File: config.mk
export PLATFORM = asap7
export DESIGN_NAME = mc_main_ctrl_fsm
export DESIGN_NICKNAME = d
export VERILOG_FILES = /design/src/rtl/mc_main_ctrl_fsm.sv
export SDC_FILE = /design/constraint.sdc
export NUM_CORES = 1
export LEC_CHECK = 0
export BUFFER_PORTS_ARGS = -buffer_cell BUFx2_ASAP7_75t_R
export CORE_ASPECT_RATIO = 1.1
export CORE_MARGIN = 1
export CORE_UTILIZATION = 55
export CORNER = BC
export DETAILED_ROUTE_END_ITERATION = 8
export GPL_TIMING_DRIVEN = 0
export PLACE_DENSITY = 0.83
export SETUP_SLACK_MARGIN = 15.0
export SYNTH_ARGS = -nofsm -noshare
export SYNTH_HDL_FRONTEND = slang
export SYNTH_SLANG_ARGS = --single-unit
export TNS_END_PERCENT = 1
File: constraint.sdc
# times in ps, capacitances in fF
create_clock -name clk -period 360 [get_ports clk]
set_input_delay 18 -clock clk [delete_from_list [all_inputs] [get_ports clk]]
set_output_delay 18 -clock clk [all_outputs]
set_load 2 [all_outputs]
File: src/rtl/mc_main_ctrl_fsm.sv
// Main control FSM for the multicycle MIPS datapath: sequences each instruction and
// drives datapath enables, mux selects and ALUOp, with a timeout guard on memory waits.
module mc_main_ctrl_fsm #(
  parameter int unsigned MEM_TIMEOUT = 16
) (
  input  logic       clk,
  input  logic       rst,
  input  logic [5:0] opcode,
  input  logic       mem_ready,
  output logic       pc_write,
  output logic       pc_write_cond,
  output logic       branch_ne,
  output logic       i_or_d,
  output logic       mem_read,
  output logic       mem_write,
  output logic       ir_write,
  output logic       reg_dst,
  output logic       mem_to_reg,
  output logic       reg_write,
  output logic       alu_src_a,
  output logic [1:0] alu_src_b,
  output logic [1:0] alu_op,
  output logic [1:0] pc_source,
  output logic       illegal_op,
  output logic       mem_fault,
  output logic [3:0] state_o
);

  localparam logic [5:0] OpRtype = 6'b000000;
  localparam logic [5:0] OpLw    = 6'b100011;
  localparam logic [5:0] OpSw    = 6'b101011;
  localparam logic [5:0] OpBeq   = 6'b000100;
  localparam logic [5:0] OpBne   = 6'b000101;
  localparam logic [5:0] OpJ     = 6'b000010;
  localparam logic [5:0] OpAddi  = 6'b001000;
  localparam logic [5:0] OpAddiu = 6'b001001;

  localparam int unsigned CntW = (MEM_TIMEOUT > 1) ? $clog2(MEM_TIMEOUT + 1) : 1;
  localparam logic [CntW-1:0] TimeoutVal = CntW'(MEM_TIMEOUT);
  localparam logic            TimeoutEn  = (MEM_TIMEOUT != 0);

  typedef enum logic [3:0] {
    StFetch  = 4'd0,
    StDecode = 4'd1,
    StMemAdr = 4'd2,
    StMemRd  = 4'd3,
    StMemWb  = 4'd4,
    StMemWr  = 4'd5,
    StRex    = 4'd6,
    StRwb    = 4'd7,
    StBranch = 4'd8,
    StJump   = 4'd9,
    StIex    = 4'd10,
    StIwb    = 4'd11
  } state_e;

  state_e          state_q, state_d;
  logic [CntW-1:0] wait_q, wait_d;
  logic            mem_wait;
  logic            timeout;

  always_ff @(posedge clk) begin
    if (rst) begin
      state_q <= StFetch;
      wait_q  <= '0;
    end else begin
      state_q <= state_d;
      wait_q  <= wait_d;
    end
  end

  assign mem_wait = (state_q == StFetch) || (state_q == StMemRd) || (state_q == StMemWr);
  // mem_ready in the same cycle takes priority over the timeout.
  assign timeout  = TimeoutEn && mem_wait && !mem_ready && (wait_q == TimeoutVal);
  assign state_o  = state_q;

  always_comb begin
    state_d       = state_q;
    pc_write      = 1'b0;
    pc_write_cond = 1'b0;
    branch_ne     = 1'b0;
    i_or_d        = 1'b0;
    mem_read      = 1'b0;
    mem_write     = 1'b0;
    ir_write      = 1'b0;
    reg_dst       = 1'b0;
    mem_to_reg    = 1'b0;
    reg_write     = 1'b0;
    alu_src_a     = 1'b0;
    alu_src_b     = 2'b00;
    alu_op        = 2'b00;
    pc_source     = 2'b00;
    illegal_op    = 1'b0;
    mem_fault     = 1'b0;

    case (state_q)
      StFetch: begin
        mem_read  = 1'b1;
        alu_src_b = 2'b01;
        if (mem_ready) begin
          ir_write = 1'b1;
          pc_write = 1'b1;
          state_d  = StDecode;
        end else if (timeout) begin
          mem_fault = 1'b1;
        end
      end
      StDecode: begin
        // Speculatively compute the branch target into ALUOut.
        alu_src_b = 2'b11;
        case (opcode)
          OpRtype:         state_d = StRex;
          OpLw, OpSw:      state_d = StMemAdr;
          OpBeq, OpBne:    state_d = StBranch;
          OpJ:             state_d = StJump;
          OpAddi, OpAddiu: state_d = StIex;
          default: begin
            illegal_op = 1'b1;
            state_d    = StFetch;
          end
        endcase
      end
      StMemAdr: begin
        alu_src_a = 1'b1;
        alu_src_b = 2'b10;
        state_d   = (opcode == OpSw) ? StMemWr : StMemRd;
      end
      StMemRd: begin
        mem_read = 1'b1;
        i_or_d   = 1'b1;
        if (mem_ready) begin
          state_d = StMemWb;
        end else if (timeout) begin
          mem_fault = 1'b1;
          state_d   = StFetch;
        end
      end
      StMemWb: begin
        mem_to_reg = 1'b1;
        reg_write  = 1'b1;
        state_d    = StFetch;
      end
      StMemWr: begin
        mem_write = 1'b1;
        i_or_d    = 1'b1;
        if (mem_ready) begin
          state_d = StFetch;
        end else if (timeout) begin
          mem_fault = 1'b1;
          state_d   = StFetch;
        end
      end
      StRex: begin
        alu_src_a = 1'b1;
        alu_op    = 2'b10;
        state_d   = StRwb;
      end
      StRwb: begin
        reg_dst   = 1'b1;
        reg_write = 1'b1;
        state_d   = StFetch;
      end
      StBranch: begin
        alu_src_a     = 1'b1;
        alu_op        = 2'b01;
        pc_source     = 2'b01;
        pc_write_cond = 1'b1;
        branch_ne     = (opcode == OpBne);
        state_d       = StFetch;
      end
      StJump: begin
        pc_source = 2'b10;
        pc_write  = 1'b1;
        state_d   = StFetch;
      end
      StIex: begin
        alu_src_a = 1'b1;
        alu_src_b = 2'b10;
        state_d   = StIwb;
      end
      StIwb: begin
        reg_write = 1'b1;
        state_d   = StFetch;
      end
      default: state_d = StFetch;
    endcase

    // A timed-out fetch restarts with a fresh count even though the state is unchanged.
    if ((state_d != state_q) || timeout) begin
      wait_d = '0;
    end else if (mem_wait && !mem_ready && (wait_q != TimeoutVal)) begin
      wait_d = wait_q + CntW'(1);
    end else begin
      wait_d = wait_q;
    end

    if (rst) begin
      pc_write      = 1'b0;
      pc_write_cond = 1'b0;
      mem_read      = 1'b0;
      mem_write     = 1'b0;
      ir_write      = 1'b0;
      reg_write     = 1'b0;
      illegal_op    = 1'b0;
      mem_fault     = 1'b0;
    end
  end

endmodule
Word level (Yosys, flattened, before mapping) --
Index checks and enable logic that the tools add are counted.
Word-level totals: register bits after elaboration 9, input bits 9, output and inout bits 23, logic and storage cells 79
Operators by class: add/subtract/negate cells 1, equality and inequality tests 21, muxes and demuxes 35, reduce and logical (&&, ||, !) cells 20
Operator list (number):
- $pmux 4 s7 | 1
- $mux 1 | 24
- $pmux 4 s5 | 1
- $eq 4x3->1 const B | 4
- $eq 4x4->1 const B | 4
- $mux 4 | 4
- $reduce_or 2->1 | 7
- $eq 6x3->1 const B | 2
- $eq 6x4->1 const B | 2
- $eq 6x6->1 const B | 2
- $eq 4x2->1 const B | 2
- $pmux 2 s2 | 2
- $reduce_or 8->1 | 1
- $eq 6x2->1 const B | 1
- $logic_not 6->1 | 1
- $pmux 2 s3 | 1
- $reduce_or 3->1 | 2
- $add 5x1->5 const B | 1
- $eq 5x5->1 const B | 1
- $ne 5x5->1 const B | 1
- $eq 4x1->1 const B | 1
- $logic_not 4->1 | 1
- $ne 4x4->1 | 1
- $reduce_or 4->1 | 1
- other kinds (5) | 9

Depth between registers and ports, before layout --
word-level depth 11, mapped depth 5, depth with buffers taken out 5

Least setup slack after synthesis --
OpenSTA, ideal clock, no wires.
path kind reg-to-output, start reg state_q[2], in the netlist state_o[2], end out mem_fault, data arrival time 145.8 ps, setup slack 196.2 ps, stages on the path, launching flop included 6, buffers on the path 0, cells stage by stage DFFHQNx1 XNOR2x1 INVx2 AO21x1 AND4x2 AND2x2
On the way: cells in the longest elaborated chain, start to end 9
Ends and longest elaborated chain:
- from (decl) | RTL line 57 | state_e state_q, state_d;
- from (signal assigned) | RTL line 64 | state_q <= StFetch;
- from (signal assigned) | RTL line 67 | state_q <= state_d;
- $eq 4x2->1 or $logic_not 4->1 (tied branches) | RTL line 72, 96
- $logic_or 1x1->1 (2 in a row) | RTL line 72 | assign mem_wait = (state_q == StFetch) || (state_q == StMemRd) || (state_q == StMemWr);
- $logic_and 1x1->1 (2 in a row) | RTL line 74 | assign timeout = TimeoutEn && mem_wait && !mem_ready && (wait_q == TimeoutVal);
- $mux 1 | RTL line 104, 133, 148
- $mux 1 | RTL line 100 | if (mem_ready) begin
- $mux 1 *
- $mux 1 * | RTL line 197 | if (rst) begin
- to (decl) | RTL line 25 | output logic mem_fault,
Every way passes the cells marked *; elsewhere a longest branch is shown, timed or not.

Worst setup path after layout --
Ends and elaborated chain as after synthesis.

==> reports/metrics.yaml <==
finalWeightedCongestion: 0.497
path_buf_inv: 2
clock_path_buffers: 2
root_buffer: "BUFx2"
start_util_pct: 57.2
tritoncts: "done"
grt_pass1_vias: 1097
min_period_over_period_pct: 59.7
ys_seq_elements: 9
utilization_pct: 74.1
synth.avg_cell_area_um2: 0.111
drtIter0Drc: 16
cts.sinks: 9
cp_max_fo: 6
synthCells: 112
status: "finished, final reports clean"
worst_setup_path_end_kind: "primary output"
netlist_area_um2: 12.5
worstSetupPathType: "reg -> out"
highest_layer: "M5"
p_leak_nw: 11.5
ys.warnings.count: 1
grt_usage_pct: 7.44
slowest_stage: "DFFHQNx1"
drv_cap: 0
cpLargestDelayFamily: "flip-flops"
routed_wl_um: 265
critical_path_arrival_ps: 197
die_w_um: 6.54
setup_ws_ps: 145
setup_viol: 0
slowest_delay_ps: 55
io_pins: 32
dieArea_um2: 45.7
drc: 0
drive_gt1_share_pct: 52.7
areaGrowthSynthToFinish_pct: 29.5
slew_viol_final: 0
ctsResizeCount: 0
fin_setup_tns_ps: 0
grt_overflow: 0
wl_m4_um: 27
grt_pass1_wl_um: 457
powerDensity_nw_per_um2: 5620
skew_ps: 1.57
dp_hpwl_um: 220
via_count: 1167
wl_per_cell_um: 1.44
hold_path_class: "in -> reg"
die_h_um: 6.99
num_antenna_cells: 0
max-vdd-ir-drop_v: 0.00221
crit_chain: "XNOR2x1, INVx2, AO21x1, AND4x2, AND2x2, BUFx2"
portBuffers: 31
max-slew-margin-rel_pct: 84.3
dp_slack_ps: 177
clock.fmax_ghz: 4.65
tightest_slew_ps: 50.2
drt-m2-wl_um: 91
synth_cell_types: 30
core_area_um2: 21.8
synth_nets: 121
ys_seq_area_share_pct: 21.1
fin_crit_ps: 215
drtAntennaViolNets: 0
routed-wl-m3_um: 138
rows: 18
hold_violations: 0
clkTransAtPathRegs_ps: 12
start_kind: "register"
worstPathRequired_ps: 342
nNetsFinal: 158
rsz0062_at_grt: "no"
grt_max_degree: 11
cts-htree-levels: 1
clk_latency_ps: 28
first_pass_iters: 2
cts-buffers-inserted: 3
routed_via_density: 6.34
==> worst min-delay path: stages <==
cell and delay (ps):
BUFx2 10, BUFx2 14, AOI21x1 7
==> cell usage in the layout (no fill, tap or decap), drive strengths merged, types with 5 or more instances in the layout <==
master / n
BUF: 41
AND3: 17
AND2: 15
INV: 15
DFFHQN: 9
OA21: 6
AO21: 5
AND5: 5
==> what timing repair did <==
action	CTS	global route
hold buffers	1	0
hold endpoints to repair	1	0
setup buffers	0	0
==> Yosys cell counts, drive strengths merged <==
cell type	count	area [µm²]
AND2	15	1.37
AND3	17	1.62
AND4	4	0.423
AND5	5	0.583
AO21	5	0.437
AOI21	1	0.117
BUF	5	0.525
DFFHQN	9	2.62
INV	15	0.758
NAND2	4	0.350
NOR2	4	0.350
OA21	6	0.612
OA211	2	0.233
OA31	1	0.219
OAI21	2	0.233
OR2	1	0.0875
OR3	4	0.350
OR4	4	0.408
OR5	3	0.350
XNOR2	3	0.496
XOR2	2	0.321
==> registers in the layout (all words and copies together) (netlist names) <==
signal / flops
state_o: 4
wait_q: 5
==> metrics by stage <==
step                instances  hold WS [ps]  power, mW  instance area [µm²]
floorplan                 112          12.7     0.0566                 12.5
global placement          179          28.3     0.0640                 15.8
detailed placement        179          28.2     0.0641                 15.8
CTS                       184          8.66     0.0906                 16.1
global route              184          8.42     0.0931                 16.1
finish                    184          9.39     0.0907                 16.1
==> kinds of logic (layout without fill, tap and decap cells) <==
family	after synthesis	count (layout)	share of synthesized area (%)
XOR/XNOR	5	5	6.55
AO/OA/AOI/OAI	17	17	14.9
AND/OR/NAND/NOR	61	61	47.3
buffers and inverters	20	56	10.3
flip-flops	9	9	21.1
==> area by class of cell <==
| class | instances | area [µm²] |
|---|---|---|
| Timing Repair Buffer | 32 | 2.33 |
| Sequential cell | 9 | 2.62 |
| Clock buffer | 4 | 0.292 |
| Multi-Input combinational cell | 83 | 8.56 |
| Buffer | 5 | 0.525 |
| Inverter | 15 | 0.758 |
| Tap cell | 36 | 1.05 |
| Fill cell | 130 | 5.64 |
==> metal layers <==
layer,track usage (%),vias to the layer above
M1,-,466
M2,16.1,600
M3,15.8,82
M4,2.69,19
M5,1.21,0
M6,0,0
M7,0,-
==> report_power, final <==
part | leakage [nW] | internal, mW | switching [mW]
Sequential | 1.48 | 0.0387 | 0.00132
Combinational | 9.83 | 0.0115 | 0.0117
Clock | 0.174 | 0.0147 | 0.0127
==> worst paths after layout <==
check | from | end | slack (ps) | depth (start not counted)
worst max register to register | state_o[2]$_SDFF_PP0_ | wait_q[2]$_SDFFE_PP0P_ | 195 | 5
worst min register to register | wait_q[0]$_SDFFE_PP0P_ | wait_q[0]$_SDFFE_PP0P_ | 48 | 1
worst max-delay path | state_o[2]$_SDFF_PP0_ | mem_fault | 145 | 6
worst min-delay path | rst | state_o[0]$_SDFF_PP0_ | 9 | 3
Power figures use the tool's default switching activity.
